File: src/rtl/issue_scoreboard.sv
// Dual-issue in-order scoreboard: tracks loads in flight and decides which decode slots issue.
// Optional performance counters are built only when ISSUE_PERF_CNT_EN is defined.
module issue_scoreboard #(
    parameter int NREGS = 32
) (
    input  logic        clk,
    input  logic        rst,
    input  logic        id0_valid,
    input  logic        id1_valid,
    input  logic [4:0]  rs1_0_id,
    input  logic [4:0]  rs2_0_id,
    input  logic [4:0]  rd_0_id,
    input  logic [4:0]  rs1_1_id,
    input  logic [4:0]  rs2_1_id,
    input  logic [4:0]  rd_1_id,
    input  logic        use_rs1_0,
    input  logic        use_rs2_0,
    input  logic        reg_write_0,
    input  logic        is_load_0,
    input  logic        is_mem_0,
    input  logic        is_branch_0,
    input  logic        use_rs1_1,
    input  logic        use_rs2_1,
    input  logic        reg_write_1,
    input  logic        is_load_1,
    input  logic        is_mem_1,
    input  logic        is_branch_1,
    input  logic        lsu_wb_valid,
    input  logic [4:0]  lsu_wb_rd,
    input  logic        flush,
    output logic        issue0,
    output logic        issue1,
    output logic        id_stall,
    output logic        split,
    output logic [31:0] perf_stall_cnt,
    output logic [31:0] perf_dual_cnt
);

    typedef struct packed {
        logic       valid;
        logic [4:0] rs1;
        logic [4:0] rs2;
        logic [4:0] rd;
        logic       use_rs1;
        logic       use_rs2;
        logic       reg_write;
        logic       is_load;
        logic       is_mem;
    } slot_t;

    slot_t            slot0;
    slot_t            slot1;
    logic [NREGS-1:0] busy;
    logic [NREGS-1:0] busy_next;
    logic             blocked0;
    logic             blocked1;
    logic             raw_hazard;
    logic             waw_hazard;
    logic             pair_ok;
    logic             set0;
    logic             set1;
    logic             unused_ok;

    assign slot0 = '{valid: id0_valid, rs1: rs1_0_id, rs2: rs2_0_id, rd: rd_0_id,
                     use_rs1: use_rs1_0, use_rs2: use_rs2_0, reg_write: reg_write_0,
                     is_load: is_load_0, is_mem: is_mem_0};
    assign slot1 = '{valid: id1_valid, rs1: rs1_1_id, rs2: rs2_1_id, rd: rd_1_id,
                     use_rs1: use_rs1_1, use_rs2: use_rs2_1, reg_write: reg_write_1,
                     is_load: is_load_1, is_mem: is_mem_1};

    // A branch in the younger slot places no constraint on pairing.
    assign unused_ok = is_branch_1;

    function automatic logic in_range(input logic [4:0] idx);
        return (idx != 5'd0) && (int'(idx) < NREGS);
    endfunction

    function automatic logic src_blocked(input logic [NREGS-1:0] vec,
                                         input logic use_src, input logic [4:0] idx);
        return use_src && in_range(idx) && vec[idx];
    endfunction

    function automatic logic slot_blocked(input logic [NREGS-1:0] vec, input slot_t s);
        return src_blocked(vec, s.use_rs1, s.rs1) || src_blocked(vec, s.use_rs2, s.rs2);
    endfunction

    always_comb begin
        blocked0   = slot_blocked(busy, slot0);
        blocked1   = slot_blocked(busy, slot1);
        // Slot1 may not read what slot0 writes this same cycle: there is no intra-pair forward.
        raw_hazard = slot0.reg_write && (slot0.rd != 5'd0) &&
                     ((slot1.use_rs1 && (slot1.rs1 == slot0.rd)) ||
                      (slot1.use_rs2 && (slot1.rs2 == slot0.rd)));
        waw_hazard = slot0.reg_write && slot1.reg_write &&
                     (slot0.rd != 5'd0) && (slot1.rd == slot0.rd);
        pair_ok    = !blocked1 && !raw_hazard && !waw_hazard &&
                     !(slot0.is_mem && slot1.is_mem) && !is_branch_0;

        issue0   = slot0.valid && !flush && !rst && !blocked0;
        issue1   = issue0 && slot1.valid && pair_ok;
        id_stall = slot0.valid && !issue0 && !flush && !rst;
        split    = issue0 && slot1.valid && !issue1;
    end

    assign set0 = issue0 && slot0.is_load && slot0.reg_write && in_range(slot0.rd);
    assign set1 = issue1 && slot1.is_load && slot1.reg_write && in_range(slot1.rd);

    // NOTE: every variable is given a default at the top of always_comb so no path can infer a latch.
    always_comb begin
        busy_next = busy;
        if (lsu_wb_valid && in_range(lsu_wb_rd)) begin
            busy_next[lsu_wb_rd] = 1'b0;
        end
        // Applied after the writeback clear so a same-cycle re-issue of the load keeps the bit set.
        if (set0) begin
            busy_next[slot0.rd] = 1'b1;
        end
        if (set1) begin
            busy_next[slot1.rd] = 1'b1;
        end
        busy_next[0] = 1'b0;
    end

    // NOTE: sequential state uses non-blocking assignments so all flops sample pre-edge values.
    always_ff @(posedge clk) begin
        if (rst) begin
            busy <= '0;
        end else begin
            busy <= busy_next;
        end
    end

`ifdef ISSUE_PERF_CNT_EN
    logic [31:0] stall_cnt_q;
    logic [31:0] dual_cnt_q;

    always_ff @(posedge clk) begin
        if (rst) begin
            stall_cnt_q <= '0;
            dual_cnt_q  <= '0;
        end else begin
            if (id_stall) begin
                stall_cnt_q <= stall_cnt_q + 32'd1;
            end
            if (issue1) begin
                dual_cnt_q <= dual_cnt_q + 32'd1;
            end
        end
    end

    assign perf_stall_cnt = stall_cnt_q;
    assign perf_dual_cnt  = dual_cnt_q;
`else
    assign perf_stall_cnt = 32'd0;
    assign perf_dual_cnt  = 32'd0;
`endif

endmodule

File: config.mk
export PLATFORM = asap7
export DESIGN_NAME = issue_scoreboard
export DESIGN_NICKNAME = d
export VERILOG_FILES = /design/src/rtl/issue_scoreboard.sv
export SDC_FILE = /design/constraint.sdc
export NUM_CORES = 1
export LEC_CHECK = 0
export BUFFER_PORTS_ARGS = -buffer_cell BUFx2_ASAP7_75t_R
export CELL_PAD_IN_SITES_DETAIL_PLACEMENT = 1
export CELL_PAD_IN_SITES_GLOBAL_PLACEMENT = 2
export CORE_AREA = 0.8 0.8 14.4 14.6
export CORNER = BC
export CTS_CLUSTER_SIZE = 8
export DETAILED_ROUTE_END_ITERATION = 16
export DIE_AREA = 0 0 15.2 15.4
export PLACE_DENSITY_LB_ADDON = 0.08
export RECOVER_POWER = 25
export SYNTH_ARGS = -nofsm -noshare
export SYNTH_HDL_FRONTEND = slang
export SYNTH_SLANG_ARGS = --single-unit
File: constraint.sdc
# times in ps, capacitances in fF
create_clock -name clk -period 591 [get_ports clk]
set_clock_uncertainty 5 [all_clocks]
set_input_delay 88.65 -clock clk [delete_from_list [all_inputs] [get_ports clk]]
set_output_delay 88.65 -clock clk [all_outputs]
set_load 5 [all_outputs]
File: asap7_excerpts/config.mk
# From asap7/config.mk (excerpt)
# The design's config.mk overrides what is set with ?=.
export DONT_USE_CELLS          = *x1p*_ASAP7* *xp*_ASAP7*
export DONT_USE_CELLS          += SDF* ICG*
export IO_PLACER_H             ?= M4
export IO_PLACER_V             ?= M5
export PLACE_DENSITY ?= 0.60
export MIN_ROUTING_LAYER       ?= M2
export MIN_CLK_ROUTING_LAYER   ?= M4
export MAX_ROUTING_LAYER       ?= M7
File: asap7_excerpts/tech.lef
# From asap7/lef/asap7_tech_1x_201209.lef (excerpt)
LAYER M2
  TYPE ROUTING ;
  DIRECTION HORIZONTAL ;
  WIDTH 0.018 ;
  PITCH 0.045 0.036 ;
END M2
LAYER M3
  TYPE ROUTING ;
  DIRECTION VERTICAL ;
  PITCH 0.036 ;
  WIDTH 0.018 ;
END M3
LAYER M4
  TYPE ROUTING ;
  DIRECTION HORIZONTAL ;
  PITCH 0.048 ;
  WIDTH 0.024 ;
END M4
LAYER M5
  TYPE ROUTING ;
  DIRECTION VERTICAL ;
  PITCH 0.048 ;
  WIDTH 0.024 ;
END M5
LAYER M6
  TYPE ROUTING ;
  DIRECTION HORIZONTAL ;
  PITCH 0.064 ;
  WIDTH 0.032 ;
END M6
LAYER M7
  TYPE ROUTING ;
  DIRECTION VERTICAL ;
  PITCH 0.064 ;
  WIDTH 0.032 ;
  TYPE ROUTING ;
  DIRECTION VERTICAL ;
END M7
# From asap7/lef/asap7sc7p5t_28_R_1x_220121a.lef (excerpt)
SITE asap7sc7p5t
  CLASS CORE ;
  SIZE 0.054 BY 0.270 ;
END asap7sc7p5t
File: asap7_excerpts/setRC.tcl
# From asap7/setRC.tcl (excerpt)
# kohm/um and fF/um, for estimates until the routed wires are extracted.
set_layer_rc -layer M2 -resistance 4.62311E-02 -capacitance 1.84542E-01
set_layer_rc -layer M3 -resistance 3.63251E-02 -capacitance 1.53955E-01
set_layer_rc -layer M4 -resistance 2.03083E-02 -capacitance 1.89434E-01
set_layer_rc -layer M5 -resistance 1.93005E-02 -capacitance 1.71593E-01
set_layer_rc -layer M6 -resistance 1.18619E-02 -capacitance 1.76146E-01
set_layer_rc -layer M7 -resistance 1.25311E-02 -capacitance 1.47030E-01
set_wire_rc -signal -resistance 3.23151E-02 -capacitance 1.73323E-01
set_wire_rc -clock -resistance 5.13971E-02 -capacitance 1.44549E-01
File: asap7_excerpts/cells.lib
/* Parts of the Liberty data used for synthesis and timing (excerpt, values as in the source).
   Cells: for some kinds of gate, the type with the most instances after synthesis of run 1. Some
   cells of the worst setup path after synthesis of run 1 are included. Some of that path's arcs
   have their delay table, with only the index points near the path's slews and loads. Where several
   tables fit an arc's edges, the slowest sets its delay; tables that set no delay on this path are
   left out. All files have the units and conditions of the first. Everything else is left out. */
/* asap7/lib/NLDM/asap7sc7p5t_INVBUF_RVT_FF_nldm_220122.lib.gz */
library (asap7sc7p5t_INVBUF_RVT_FF_nldm_211120) {
  delay_model : table_lookup;
  capacitive_load_unit (1,ff);
  leakage_power_unit : "1pW";
  time_unit : "1ps";
  voltage_unit : "1V";
  input_threshold_pct_fall : 50;
  input_threshold_pct_rise : 50;
  nom_temperature : 0;
  nom_voltage : 0.77;
  output_threshold_pct_fall : 50;
  output_threshold_pct_rise : 50;
  slew_lower_threshold_pct_fall : 10;
  slew_lower_threshold_pct_rise : 10;
  slew_upper_threshold_pct_fall : 90;
  slew_upper_threshold_pct_rise : 90;
  operating_conditions (PVT_0P77V_0C) {
    process : 1;
    temperature : 0;
    voltage : 0.77;
  }
  lu_table_template (delay_template_7x7_x1) {
    variable_1 : input_net_transition;
    variable_2 : total_output_net_capacitance;
  }
  cell (BUFx2_ASAP7_75t_R) {
    area : 0.0729;
    leakage_power () {
      value : 86.9786;
    }
    pin (Y) {
      direction : output;
      function : "A";
    }
    pin (A) {
      direction : input;
      capacitance : 0.577042;
      rise_capacitance : 0.577042;
      fall_capacitance : 0.576706;
    }
  }
  cell (BUFx6f_ASAP7_75t_R) {
    area : 0.1458;
    pin (Y) {
      direction : output;
      function : "A";
      timing () {
        related_pin : "A";
        timing_sense : positive_unate;
        timing_type : combinational;
        cell_fall (delay_template_7x7_x1) {
          index_1 ("5, 10");
          index_2 ("2.88, 5.76, 11.52, 23.04");
          values ( \
            "11.6621, 13.293, 16.0337, 20.8956", \
            "13.3651, 14.9841, 17.745, 22.5971" \
          );
        }
      }
    }
    pin (A) {
      direction : input;
      capacitance : 1.33316;
      rise_capacitance : 1.33316;
      fall_capacitance : 1.32962;
    }
  }
  cell (INVx1_ASAP7_75t_R) {
    area : 0.04374;
    leakage_power () {
      value : 32.6162;
    }
    pin (Y) {
      direction : output;
      function : "!A";
    }
    pin (A) {
      direction : input;
      capacitance : 0.683716;
      rise_capacitance : 0.683678;
      fall_capacitance : 0.683716;
    }
  }
}
/* asap7/lib/NLDM/asap7sc7p5t_OA_RVT_FF_nldm_211120.lib.gz */
library (asap7sc7p5t_OA_RVT_FF_nldm_211120) {
  lu_table_template (delay_template_7x7_x1) {
    variable_1 : input_net_transition;
    variable_2 : total_output_net_capacitance;
  }
  cell (OA211x2_ASAP7_75t_R) {
    area : 0.11664;
    leakage_power () {
      value : 109.87;
    }
    pin (Y) {
      direction : output;
      function : "(A1 * B * C) + (A2 * B * C)";
      timing () {
        related_pin : "A2";
        timing_sense : positive_unate;
        timing_type : combinational;
        cell_fall (delay_template_7x7_x1) {
          index_1 ("5, 10");
          index_2 ("1.44, 2.88");
          values ( \
            "22.2619, 25.0591", \
            "23.5575, 26.3436" \
          );
        }
      }
      timing () {
        related_pin : "C";
        timing_sense : positive_unate;
        timing_type : combinational;
        when : "(A1 * A2 * B)";
        cell_fall (delay_template_7x7_x1) {
          index_1 ("5, 10");
          index_2 ("1.44, 2.88");
          values ( \
            "27.1437, 30.0481", \
            "28.6706, 31.5883" \
          );
        }
      }
    }
    pin (A1) {
      direction : input;
      capacitance : 0.541166;
      rise_capacitance : 0.536639;
      fall_capacitance : 0.541166;
    }
    pin (A2) {
      direction : input;
      capacitance : 0.570419;
      rise_capacitance : 0.570067;
      fall_capacitance : 0.570419;
    }
    pin (B) {
      direction : input;
      capacitance : 0.437017;
      rise_capacitance : 0.437017;
      fall_capacitance : 0.430291;
    }
    pin (C) {
      direction : input;
      capacitance : 0.447261;
      rise_capacitance : 0.447261;
      fall_capacitance : 0.439142;
    }
  }
}
/* asap7/lib/NLDM/asap7sc7p5t_SIMPLE_RVT_FF_nldm_211120.lib.gz */
library (asap7sc7p5t_SIMPLE_RVT_FF_nldm_250407) {
  lu_table_template (delay_template_7x7) {
    variable_1 : input_net_transition;
    variable_2 : total_output_net_capacitance;
  }
  cell (AND3x1_ASAP7_75t_R) {
    area : 0.08748;
    pin (Y) {
      direction : output;
      function : "(A * B * C)";
      timing () {
        related_pin : "B";
        timing_sense : positive_unate;
        timing_type : combinational;
        cell_rise (delay_template_7x7) {
          index_1 ("20, 40");
          index_2 ("1.44, 2.88, 5.76");
          values ( \
            "22.1907, 26.653, 34.652", \
            "24.9614, 29.5257, 37.6974" \
          );
        }
      }
    }
    pin (A) {
      direction : input;
      capacitance : 0.653322;
      rise_capacitance : 0.652422;
      fall_capacitance : 0.653322;
    }
    pin (B) {
      direction : input;
      capacitance : 0.612447;
      rise_capacitance : 0.612447;
      fall_capacitance : 0.601276;
    }
    pin (C) {
      direction : input;
      capacitance : 0.645417;
      rise_capacitance : 0.645417;
      fall_capacitance : 0.633478;
    }
  }
  cell (NAND2x1_ASAP7_75t_R) {
    area : 0.08748;
    cell_leakage_power : 73.0228;
    leakage_power () {
      value : 73.0228;
    }
    pin (Y) {
      direction : output;
      function : "(!A) + (!B)";
    }
    pin (A) {
      direction : input;
      capacitance : 1.07898;
      rise_capacitance : 1.07898;
      fall_capacitance : 1.04531;
    }
    pin (B) {
      direction : input;
      capacitance : 1.08055;
      rise_capacitance : 1.07894;
      fall_capacitance : 1.08055;
    }
  }
  cell (NOR2x1_ASAP7_75t_R) {
    area : 0.08748;
    pin (Y) {
      direction : output;
      function : "(!A * !B)";
      timing () {
        related_pin : "B";
        timing_sense : negative_unate;
        timing_type : combinational;
        cell_rise (delay_template_7x7) {
          index_1 ("5, 10, 20");
          index_2 ("2.88, 5.76");
          values ( \
            "11.7201, 19.1487", \
            "13.2457, 20.7021", \
            "16.3684, 23.8618" \
          );
        }
      }
    }
    pin (A) {
      direction : input;
      capacitance : 1.08944;
      rise_capacitance : 1.05275;
      fall_capacitance : 1.08944;
    }
    pin (B) {
      direction : input;
      capacitance : 1.10419;
      rise_capacitance : 1.10419;
      fall_capacitance : 1.10223;
    }
  }
  cell (OR3x1_ASAP7_75t_R) {
    area : 0.08748;
    cell_leakage_power : 72.8067;
    leakage_power () {
      value : 72.8067;
    }
    pin (Y) {
      direction : output;
      function : "(A) + (B) + (C)";
    }
    pin (A) {
      direction : input;
      capacitance : 0.653695;
      rise_capacitance : 0.653695;
      fall_capacitance : 0.652467;
    }
    pin (B) {
      direction : input;
      capacitance : 0.613187;
      rise_capacitance : 0.60146;
      fall_capacitance : 0.613187;
    }
    pin (C) {
      direction : input;
      capacitance : 0.646268;
      rise_capacitance : 0.633163;
      fall_capacitance : 0.646268;
    }
  }
  cell (OR4x1_ASAP7_75t_R) {
    area : 0.10206;
    pin (Y) {
      direction : output;
      function : "(A) + (B) + (C) + (D)";
      timing () {
        related_pin : "D";
        timing_sense : positive_unate;
        timing_type : combinational;
        cell_fall (delay_template_7x7) {
          index_1 ("5, 10, 20");
          index_2 ("0.72, 1.44, 2.88");
          values ( \
            "25.4774, 28.3551, 33.0621", \
            "26.2724, 29.148, 33.85", \
            "27.7786, 30.6621, 35.3639" \
          );
        }
      }
    }
    pin (A) {
      direction : input;
      capacitance : 0.65693;
      rise_capacitance : 0.65693;
      fall_capacitance : 0.65538;
    }
    pin (B) {
      direction : input;
      capacitance : 0.613645;
      rise_capacitance : 0.602144;
      fall_capacitance : 0.613645;
    }
    pin (C) {
      direction : input;
      capacitance : 0.612334;
      rise_capacitance : 0.599666;
      fall_capacitance : 0.612334;
    }
    pin (D) {
      direction : input;
      capacitance : 0.630443;
      rise_capacitance : 0.61667;
      fall_capacitance : 0.630443;
    }
  }
}
### Cells and area after synthesis of run 1, for the excerpt's cell types

Cells by type
* BUFx2: number 97, total area 7.071 um^2
* OR3x1: number 77, total area 6.736 um^2
* INVx1: number 53, total area 2.318 um^2
* NAND2x1: number 48, total area 4.199 um^2
* OA211x2: number 43, total area 5.016 um^2
* AND3x1: number 22, total area 1.925 um^2
* OR4x1: number 21, total area 2.143 um^2
* BUFx6f: number 7, total area 1.021 um^2
* NOR2x1: number 4, total area 0.350 um^2
* types not in the excerpt (22): number 239, total area 32.455 um^2
* all cells: number 611, total area 63.233 um^2

### Cell delays on the worst setup path before layout of run 1

No wires, ideal clock.

* path kind: input port to output port
* input arrival: 88.6 ps

Arcs
* BUFx6f: timing arc A->Y, transitions fall->fall, input slew 0.0 ps, output load 7.42 fF, arc delay 12.4 ps, output arrival 101.0 ps
* BUFx6f: timing arc A->Y, transitions fall->fall, input slew 9.7 ps, output load 5.68 fF, arc delay 14.8 ps, output arrival 115.9 ps
* OA211x2: timing arc A2->Y, transitions fall->fall, input slew 8.2 ps, output load 0.63 fF, arc delay 21.5 ps, output arrival 137.4 ps
* OR4x1: timing arc D->Y, transitions fall->fall, input slew 9.2 ps, output load 0.44 fF, arc delay 25.0 ps, output arrival 162.4 ps
* OA211x2: timing arc C->Y, transitions fall->fall, input slew 8.5 ps, output load 0.57 fF, arc delay 26.4 ps, output arrival 188.9 ps
* OA211x2: timing arc A2->Y, transitions fall->fall, input slew 9.1 ps, output load 1.19 fF, arc delay 22.8 ps, output arrival 211.7 ps
* OR2x2: timing arc A->Y, transitions fall->fall, input slew 10.6 ps, output load 4.06 fF, arc delay 22.1 ps, output arrival 233.8 ps
* NOR2x1: timing arc B->Y, transitions fall->rise, input slew 14.4 ps, output load 5.61 fF, arc delay 21.7 ps, output arrival 255.5 ps
* AND3x1: timing arc B->Y, transitions rise->rise, input slew 36.3 ps, output load 5.00 fF, arc delay 35.0 ps, output arrival 290.5 ps

* data arrival time: 290.5 ps
* required time: 497.4 ps
* path slack: 206.9 ps

==> flow_metrics.py, run 1 <==
metrics = {
    "status": {
        "status": "complete, no violations",
    },
    "setup_path": {
        "reg2reg_depth": 8,
        "cp-start-kind": "input port",
        "critPathMaxFanout": 33,
        "path_depth": 10,
        "reg2reg_from": "busy[25]$_SDFF_PP0_",
        "crit_arrival_ps": 379,
        "worstSetupPathType": "in -> out",
        "critical-path-max-stage-delay_ps": 48,
        "crit_path_end_kind": "primary output",
        "startpoint": "rs2_0_id[0]",
        "critical_path.cell_chain": "BUFx2 -> INVx1 -> OA211x2 -> OR4x1 -> OA211x2 -> OA211x2 -> OR2x2 -> NOR2x1 -> AND3x1 -> BUFx2",
        "cp.required_ps": 497,
        "rr_endpoint": "busy[23]$_SDFF_PP0_",
        "crit_path_frequent_cell": "OA211x2",
        "cp_slowest_cell": "OR2x2",
        "r2r_slack_ps": 270,
        "critPathBufInv": 3,
        "critPathTopFamily": "simple AND/OR/NAND/NOR gates",
    },
    "sta": {
        "worst_slew_pin_slew_ps": 170,
        "fin_crit_sh": 0.799,
        "fmax_ghz": 2.12,
        "fin_tns_setup_ps": 0,
        "rsz0062_at_grt": "no",
        "slew_headroom": 0.468,
        "setup_violations": 0,
        "finalCriticalPeriod_ps": 472,
        "hold_violations": 0,
        "maxSlewViolCount": 0,
    },
    "cells_and_area": {
        "area_growth_pct": 2.81,
        "drive_above_1_share": 0.324,
        "fillCellCount": 1256,
        "nets": 679,
        "largest_reg_flops": 31,
        "top_register": "busy",
        "antenna_cells": 0,
        "seq_area_sq_um": 9.04,
        "multiInputGateArea_sq_um": 43.0,
        "reg_top3": "busy (31)",
    },
    "clock_tree": {
        "hold_buffers": 0,
        "clk_latency_ps": 41,
        "cts_tree": "built",
        "cts-root-buf": "BUFx4",
        "cts_max_level": 2,
        "clockBufferDepth": 2,
        "cts_setup_buffers": 0,
        "clk_pin_slew_ps": 15,
        "post_cts_resized": 0,
        "cts_num_sinks": 31,
        "numCtsBuffers": 5,
    },
    "pwr": {
        "power_uw": 237,
        "power.density_nw_per_um2": 3650,
        "leakage_uw": 0.0410,
        "ir_worst_vdd_v": 0.00134,
    },
    "detailed_routing": {
        "wirelength_mm": 2.01,
        "via_per_inst": 7.73,
        "firstDrtPassIters": 3,
        "drc": 0,
        "routedWlPerCell_um": 2.76,
        "drtIter0Drc": 150,
        "vias": 5633,
        "drtAntennaViolNets": 0,
    },
    "grt": {
        "grt_pass1_wl_mm": 2.92,
        "grt_max_degree": 42,
        "overflow": 0,
        "grtUsageTotal": 0.101,
        "grt_pass1_vias": 5220,
    },
    "floorplanning": {
        "die_area_sq_um": 234,
        "die_y_um": 15.4,
        "start_util": 0.339,
        "core_sq_um": 187,
        "io_pins": 121,
        "fp-row-count": 51,
        "die_x_um": 15.2,
    },
    "hold_path": {
        "hold_path.class": "reg -> reg",
        "hold_depth": 3,
        "min_to": "busy[12]$_SDFF_PP0_",
        "worstHoldStart": "busy[12]$_SDFF_PP0_",
    },
    "synth": {
        "ys_ff_latch": 31,
        "yosysWarnings": 1,
        "async_flop_share": 0,
        "yosysSeqAreaShare": 0.143,
        "syn_area_sq_um": 63.2,
        "synth_area_per_cell_sq_um": 0.103,
        "yosysUniqueCellTypes": 31,
        "synth_cells": 611,
        "ys.flop_type": "DFFHQNx1",
    },
    "job": {
        "cap_violations": 0,
    },
    "placement": {
        "port_buffers": 55,
        "gp_congestion": 0.564,
        "dp_hpwl_mm": 1.51,
    },
}
## worst register-to-register path: cells and delay by family (launching register included)
| kind | cells | stage delay, ps |
|---|---|---|
| simple gates | 4 | 136 |
| compound gates | 4 | 105 |
| flops | 1 | 62 |
## stage by stage
step | hold slack [ps] | cells | setup WS, ps | util | cell area, sq um
finish | 51.3 | 729 | 119 | 0.348 | 65.0
global route | 53.1 | 729 | 107 | 0.348 | 65.0
CTS | 51.5 | 729 | 120 | 0.348 | 65.0
detailed placement | 50.9 | 721 | 121 | 0.344 | 64.1
global placement | 49.4 | 721 | 124 | 0.344 | 64.1
floorplan | 48.1 | 674 | 207 | - | 66.0
## worst max path at each step
stage / slack [ps] / endpoint
floorplan: 207 / split
global placement: 124 / split
detailed placement: 121 / split
CTS: 120 / split
global route: 107 / split
finish: 119 / split
## cells in the final DEF, fill, tap and decap left out, drive strengths merged
master / n
NAND2: 48
OR2: 8
AO21: 20
AO32: 2
AOI21: 1
OA22: 1
OR3: 77
OA211: 43
DFFHQN: 31
AND5: 5
TIELO: 64
AND2: 34
XNOR2: 13
AND4: 17
AOI211: 3
BUF: 63
OA31: 1
INV: 53
AND3: 22
AO221: 5
OR5: 8
OR4: 21
NOR2: 4
AOI221: 8
OA21: 40
NAND3: 2
OAI21: 33
## power by group
group          internal [uW]  switching (uW)  total [uW]
registers               79.0           0.150        79.2
logic                   33.3            61.1        94.4
clock network           35.9            27.9        63.7
## synth_stat cells (all sizes together), types with 13 or more instances
library cell	instances	area (sq um)
OR3	77	6.74
NAND2	48	4.20
OA211	43	5.02
AO21	20	1.75
INV	53	2.32
AND2	34	2.97
AND3	22	1.92
DFFHQN	31	9.04
XNOR2	13	2.08
BUF	110	8.85
OA21	40	4.08
OAI21	33	3.85
AND4	17	1.74
OR4	21	2.14
## final cells by class
type,instances,area share
timing repair buffer,55,0.0617
multi-input combinational,416,0.661
inverter,53,0.0357
clock buffer,8,0.0137
tap,102,0.0458
tie,64,0.0431
sequential,31,0.139
## per-layer routing
| metal | vias to the layer above | GRT usage | routed length (um) |
|---|---|---|---|
| M7 | - | 0 | 0 |
| M6 | 0 | 0 | 0 |
| M5 | 0 | 0.0284 | 89 |
| M4 | 94 | 0.0187 | 100 |
| M3 | 331 | 0.205 | 960 |
| M2 | 3123 | 0.240 | 858 |
| M1 | 2085 | - | - |
## cell families (layout without fill, tap and decap cells)
kind of cell / count (synthesis) / count (layout) / synth area share
DFF: 31 / 31 / 0.143
buffers and inverters: 163 / 116 / 0.177
AOI/OAI and AO/OA: 157 / 157 / 0.289
xor gates and xnor gates: 13 / 13 / 0.0330
other: 1 / 64 / 0.000692
and+or+nand+nor: 246 / 246 / 0.357
(Power assumes the default switching activity.)
==> run 2: changes to the inputs <==
--- a/config.mk
+++ b/config.mk
@@ -8,11 +8,11 @@
 export BUFFER_PORTS_ARGS = -buffer_cell BUFx2_ASAP7_75t_R
 export CELL_PAD_IN_SITES_DETAIL_PLACEMENT = 1
 export CELL_PAD_IN_SITES_GLOBAL_PLACEMENT = 2
-export CORE_AREA = 0.8 0.8 14.4 14.6
+export CORE_AREA = 0.8 0.8 14.8 15
 export CORNER = BC
 export CTS_CLUSTER_SIZE = 8
 export DETAILED_ROUTE_END_ITERATION = 16
-export DIE_AREA = 0 0 15.2 15.4
+export DIE_AREA = 0 0 15.6 15.8
 export PLACE_DENSITY_LB_ADDON = 0.08
 export RECOVER_POWER = 25
 export SYNTH_ARGS = -nofsm -noshare
==> constraint.sdc (replaced) <==
# times in ps, capacitances in fF
create_clock -name clk -period 480 [get_ports clk]
set_clock_uncertainty 5 [all_clocks]
set_input_delay 72 -clock clk [delete_from_list [all_inputs] [get_ports clk]]
set_output_delay 72 -clock clk [all_outputs]
set_load 5 [all_outputs]
==> flow_metrics.py, run 2 (synthesis results as in run 1) <==
metrics = {
    "status": {
        "status": "complete, no violations",
    },
    "grt": {
        "grtUsagem4": 0.0145,
        "grt-busiest-layer": "M2",
        "use_m2": 0.228,
        "grtUsageTotal": 0.0990,
        "grt_max_degree": 42,
        "grt_util_m3": 0.209,
        "grt_pass1_wl_mm": 2.98,
        "overflow": 0,
        "grt_pass1_vias": 5227,
    },
    "cells_and_area": {
        "top_register": "busy",
        "drive_above_1_share": 0.325,
        "reg_top3": "busy (31)",
        "area_growth_pct": 3.04,
        "largest_reg_flops": 31,
        "antenna_cells": 0,
        "final_common_cell": "OR3x1",
        "fin_cells": 732,
        "nets": 680,
        "layout_common_cells": "OR3x1, TIELOx1, BUFx2",
    },
    "setup_path": {
        "worstSetupPathType": "in -> out",
        "cp.required_ps": 403,
        "crit_path_end_kind": "primary output",
        "critical_path.cell_chain": "BUFx2 -> INVx1 -> OA211x2 -> OR4x1 -> OA211x2 -> OA211x2 -> OR4x1 -> OR2x2 -> INVx1 -> BUFx2",
        "critical-path-max-stage-delay_ps": 37,
        "reg2reg_depth": 8,
        "critPathTopFamily": "compound AO/OA/AOI/OAI gates",
        "cp_slowest_cell": "OA211x2",
        "reg2reg_from": "busy[21]$_SDFF_PP0_",
        "crit_arrival_ps": 329,
        "crit_path_frequent_cell": "OA211x2",
        "critPathBufInv": 4,
        "rr_endpoint": "busy[13]$_SDFF_PP0_",
        "r2r_slack_ps": 159,
        "cp-start-kind": "input port",
        "critPathMaxFanout": 21,
    },
    "detailed_routing": {
        "wirelength_mm": 2.06,
        "vias": 5529,
        "via_per_inst": 7.55,
        "routedWlPerCell_um": 2.82,
        "firstDrtPassIters": 4,
        "drc": 0,
        "drtIter0Drc": 96,
        "drtAntennaViolNets": 0,
    },
    "sta": {
        "finalWorstSetupSlack_ps": 74.3,
        "fin_tns_setup_ps": 0,
        "fin_crit_sh": 0.845,
        "fmax_ghz": 2.47,
        "finalCriticalPeriod_ps": 406,
        "hold_violations": 0,
        "setup_violations": 0,
        "worst_slew_pin_slew_ps": 175,
        "rsz0062_at_grt": "no",
        "maxSlewViolCount": 0,
        "slew_headroom": 0.452,
    },
    "clock_tree": {
        "clk_latency_ps": 41,
        "cts-root-buf": "BUFx4",
        "post_cts_resized": 0,
        "hold_buffers": 0,
        "cts_num_sinks": 31,
        "cts_tree": "built",
        "cts_max_level": 2,
        "clk_pin_slew_ps": 16,
        "cts_setup_buffers": 0,
        "clockBufferDepth": 2,
        "numCtsBuffers": 5,
    },
    "floorplanning": {
        "die_x_um": 15.6,
        "start_util": 0.322,
        "die_area_sq_um": 246,
        "die_y_um": 15.8,
        "core_sq_um": 196,
        "fp-row-count": 52,
        "io_pins": 121,
    },
    "hold_path": {
        "min_to": "busy[20]$_SDFF_PP0_",
        "worstHoldStart": "busy[20]$_SDFF_PP0_",
        "hold_path.class": "reg -> reg",
        "hold_depth": 3,
    },
    "pwr": {
        "p_int_uw": 183,
        "p_switching_uw": 112,
        "power.density_nw_per_um2": 4520,
        "seqPwrFrac": 0.331,
        "power_uw": 295,
        "ir_worst_vdd_v": 0.00127,
        "swShare": 0.379,
        "leakage_uw": 0.0410,
        "combPwrFrac": 0.400,
        "power_frac_clock": 0.270,
    },
    "placement": {
        "port_buffers": 55,
        "post-place-ws_ps": 74.7,
        "gp_congestion": 0.568,
        "dp_cells": 724,
        "dp_hpwl_mm": 1.57,
    },
    "job": {
        "cap_violations": 0,
    },
}
==> run 2: cell count changes in the layout (fill, tap and decap cells not counted), sizes merged <==
cell	before	now
BUF	63	64
==> run 2: stage by stage <==
step            util  hold slack [ps]  cell area [sq um]
2_1_floorplan      -             48.1               66.0
3_3_place_gp   0.327             49.7               64.3
3_5_place_dp   0.327             50.2               64.3
4_1_cts        0.332             50.9               65.2
5_1_grt        0.332             52.8               65.2
6_report       0.332             51.2               65.2
==> run 2: layer usage <==
metal	part of all wire	up-vias	wire length, um
M1	-	2087	-
M2	0.42	3041	873
M3	0.48	300	993
M4	0.045	101	92
M5	0.050	0	104
M6	0	0	0
M7	0	-	0
==> run 2: layout make-up <==
cell class,instances,area [sq um]
fillers,1285,131
multi-input cells,416,43.0
flip-flops and latches,31,9.04
repair buffers,56,4.10
well taps,104,3.03
tie cells,64,2.80
inverters,53,2.32
clock buffers,8,0.889
==> run 2: power by group through the flow <==
stage          combinational [uW]  sequential [uW]  clock [uW]
3_3_place_gp                  116              101           0
2_1_floorplan                 113              101           0
3_5_place_dp                  116              101           0
4_1_cts                       117             97.5        79.5
5_1_grt                       123             97.4        83.3
6_report                      118             97.5        79.4
==> run 2: how the worst max path moves through the flow <==
stage,cells after the start,from,end
after floorplan,9,rs2_0_id[1],split
after global placement,10,rs2_0_id[0],issue1
after detailed placement,10,rs2_0_id[0],issue1
after CTS,10,rs2_0_id[0],issue1
after global routing,10,rs2_0_id[0],issue1
final,10,rs2_0_id[0],issue1
==> run 2: worst register-to-register path: stages (launching register included) <==
cell      delay (ps)
DFFHQNx1          62
INVx1             12
OA211x2           23
OR4x1             26
OA211x2           27
OA211x2           26
OR4x1             36
OR5x1             69
OAI21x1           24
==> run 3: changes to the inputs <==
--- a/config.mk
+++ b/config.mk
@@ -5,14 +5,15 @@
 export SDC_FILE = /design/constraint.sdc
 export NUM_CORES = 1
 export LEC_CHECK = 0
+export ABC_AREA = 1
 export BUFFER_PORTS_ARGS = -buffer_cell BUFx2_ASAP7_75t_R
 export CELL_PAD_IN_SITES_DETAIL_PLACEMENT = 1
 export CELL_PAD_IN_SITES_GLOBAL_PLACEMENT = 2
-export CORE_AREA = 0.8 0.8 14.8 15
+export CORE_AREA = 0.8 0.8 16 16.2
 export CORNER = BC
 export CTS_CLUSTER_SIZE = 8
 export DETAILED_ROUTE_END_ITERATION = 16
-export DIE_AREA = 0 0 15.6 15.8
+export DIE_AREA = 0 0 16.8 17
 export PLACE_DENSITY_LB_ADDON = 0.08
 export RECOVER_POWER = 25
 export SYNTH_ARGS = -nofsm -noshare
==> constraint.sdc (replaced) <==
# times in ps, capacitances in fF
create_clock -name clk -period 410 [get_ports clk]
set_clock_uncertainty 5 [all_clocks]
set_input_delay 61.5 -clock clk [delete_from_list [all_inputs] [get_ports clk]]
set_output_delay 61.5 -clock clk [all_outputs]
set_load 5 [all_outputs]
==> flow_metrics.py, run 3 <==
metrics = {
    "clock_tree": {
        "post_cts_resized": 0,
        "hold_buffers": 0,
        "cts_tree": "built",
        "clockBufferDepth": 2,
        "clk_pin_slew_ps": 15,
        "cts_num_sinks": 31,
        "numCtsBuffers": 5,
        "cts-root-buf": "BUFx4",
        "cts_max_level": 2,
        "cts_setup_buffers": 0,
        "clk_latency_ps": 41,
    },
    "setup_path": {
        "crit_path_end_kind": "primary output",
        "critPathMaxFanout": 12,
        "crit_arrival_ps": 305,
        "cp.required_ps": 344,
        "cp-start-kind": "input port",
        "worstSetupPathType": "in -> out",
    },
    "pwr": {
        "power.density_nw_per_um2": 4370,
        "power_frac_clock": 0.245,
        "p_int_uw": 197,
        "leakage_uw": 0.0455,
        "ir_worst_vdd_v": 0.00120,
        "seqPwrFrac": 0.329,
        "combPwrFrac": 0.425,
        "power_uw": 347,
        "swShare": 0.432,
        "p_switching_uw": 150,
    },
    "sta": {
        "maxSlewViolCount": 0,
        "setup_violations": 0,
        "slew_headroom": 0.511,
        "finalWorstSetupSlack_ps": 38.9,
        "rsz0062_at_grt": "no",
        "fin_tns_setup_ps": 0,
        "worst_slew_pin_slew_ps": 156,
        "hold_violations": 0,
        "fmax_ghz": 2.69,
        "finalCriticalPeriod_ps": 371,
        "fin_crit_sh": 0.905,
    },
    "placement": {
        "port_buffers": 55,
        "gp_congestion": 0.564,
        "dp_hpwl_mm": 1.81,
        "post-place-ws_ps": 47.2,
    },
    "cells_and_area": {
        "final_common_cell": "AOI21x1",
        "area_growth_pct": 2.37,
        "antenna_cells": 0,
        "nets": 802,
        "drive_above_1_share": 0.167,
        "largest_reg_flops": 31,
        "top_register": "busy",
        "reg_top3": "busy (31)",
        "layout_common_cells": "AOI21x1, AND3x1, INVx1",
    },
    "detailed_routing": {
        "routedWlPerCell_um": 2.53,
        "firstDrtPassIters": 2,
        "drt-m2-wl_um": 897,
        "drc": 0,
        "vias": 5972,
        "m4_wirelength_um": 65,
        "drtAntennaViolNets": 0,
        "wl_m3_mm": 1.11,
        "via_per_inst": 6.91,
        "drtIter0Drc": 55,
        "wirelength_mm": 2.19,
    },
    "floorplanning": {
        "die_area_sq_um": 286,
        "die_y_um": 17,
        "start_util": 0.332,
        "fp-row-count": 57,
        "io_pins": 121,
        "core_sq_um": 234,
        "die_x_um": 16.8,
    },
    "synth": {
        "yosysUniqueCellTypes": 32,
        "yosysMostFrequentCell": "AOI21x1",
        "ys_ff_latch": 31,
        "yosysWarnings": 1,
        "syn_area_sq_um": 77.5,
        "synth_cells": 735,
        "ys_top_cells_by_area": "AOI21x1, DFFHQNx1, AND3x1, BUFx2, NAND3x1",
        "yosys-top-cells-count": "AOI21x1, BUFx2, AND3x1, INVx1, NAND2x1",
        "synth_top_cell_by_area": "AOI21x1",
        "netlist.area_leader.share": 0.214,
        "ys.flop_type": "DFFHQNx1",
        "synth_area_per_cell_sq_um": 0.105,
        "async_flop_share": 0,
        "yosysSeqAreaShare": 0.117,
    },
    "grt": {
        "overflow": 0,
        "grt_max_degree": 32,
        "grtUsageTotal": 0.0935,
        "grt_pass1_vias": 5889,
        "grt_pass1_wl_mm": 3.28,
    },
    "hold_path": {
        "hold_path.class": "reg -> reg",
    },
    "job": {
        "cap_violations": 0,
    },
    "status": {
        "status": "complete, no violations",
    },
}
## run 3: cell types whose count changed after synthesis, moves of 11 or more
cell     delta
AND2x2     -21
AND3x1     +64
AND4x1     -11
AOI21x1   +141
INVx1      +16
NAND2x1    +12
NAND3x1    +38
NOR2x1     +55
OA211x2    -42
OA21x2     -21
OR3x1      -76
OR4x1      -20
## run 3: final timing paths
path | from | to | slack (ps) | depth (start not counted)
setup / recovery | rs1_0_id[0] | issue1 | 39 | 11
hold / removal | busy[28]$_SDFF_PP0_ | busy[28]$_SDFF_PP0_ | 45 | 3
setup reg to reg | busy[27]$_SDFF_PP0_ | busy[19]$_SDFF_PP0_ | 99 | 12
hold reg to reg | busy[28]$_SDFF_PP0_ | busy[28]$_SDFF_PP0_ | 45 | 3
## run 3: worst max-delay path: stages
cell     delay, ps
BUFx2           29
INVx2           32
NOR2x1          29
NAND2x1         12
NAND3x1         14
AOI21x1         10
AOI21x1         10
NAND2x1         12
NAND3x1         29
NOR3x2          27
BUFx2           28
## run 3: cell families (layout without fill, tap and decap cells)
logic type,Yosys count,in the layout,share of synthesized area
xor+xnor,8,8,0.0166
compound gates,222,222,0.328
other cells,1,64,0.000564
flops,31,31,0.117
buf+inv,196,148,0.172
simple gates,277,277,0.366
## run 3: layer usage
layer  up-vias  track usage  part of all wire
M1        2347            -                 -
M2        3308        0.208              0.41
M3         217        0.201              0.51
M4         100       0.0123             0.030
M5           0       0.0306             0.050
M6           0            0                 0
M7           -            0                 0
## run 3: power groups by stage
stage | registers [uW] | logic, uW | clock network [uW]
after global routing | 114 | 154 | 90.2
after floorplan | 118 | 144 | 0
after CTS | 114 | 148 | 86.1
after global placement | 118 | 147 | 0
after detailed placement | 118 | 148 | 0
final | 114 | 147 | 85.0
## run 3: layout make-up
type | count | area, sq um
Fill cell | 1496 | 154
Multi-Input combinational cell | 507 | 55.0
Sequential cell | 31 | 9.04
Timing Repair Buffer | 62 | 4.72
Inverter | 78 | 3.65
Tap cell | 114 | 3.32
Tie cell | 64 | 2.80
Clock buffer | 8 | 0.816
## run 3: through the flow
stage                      util  hold slack (ps)  instances  cell area (sq um)
final                     0.340             44.9        864               79.3
after global routing      0.340             48.0        864               79.3
after CTS                 0.340             44.5        864               79.5
after detailed placement  0.337             44.2        856               78.7
after global placement    0.337             43.1        856               78.7
after floorplan               -             41.6        798               80.3
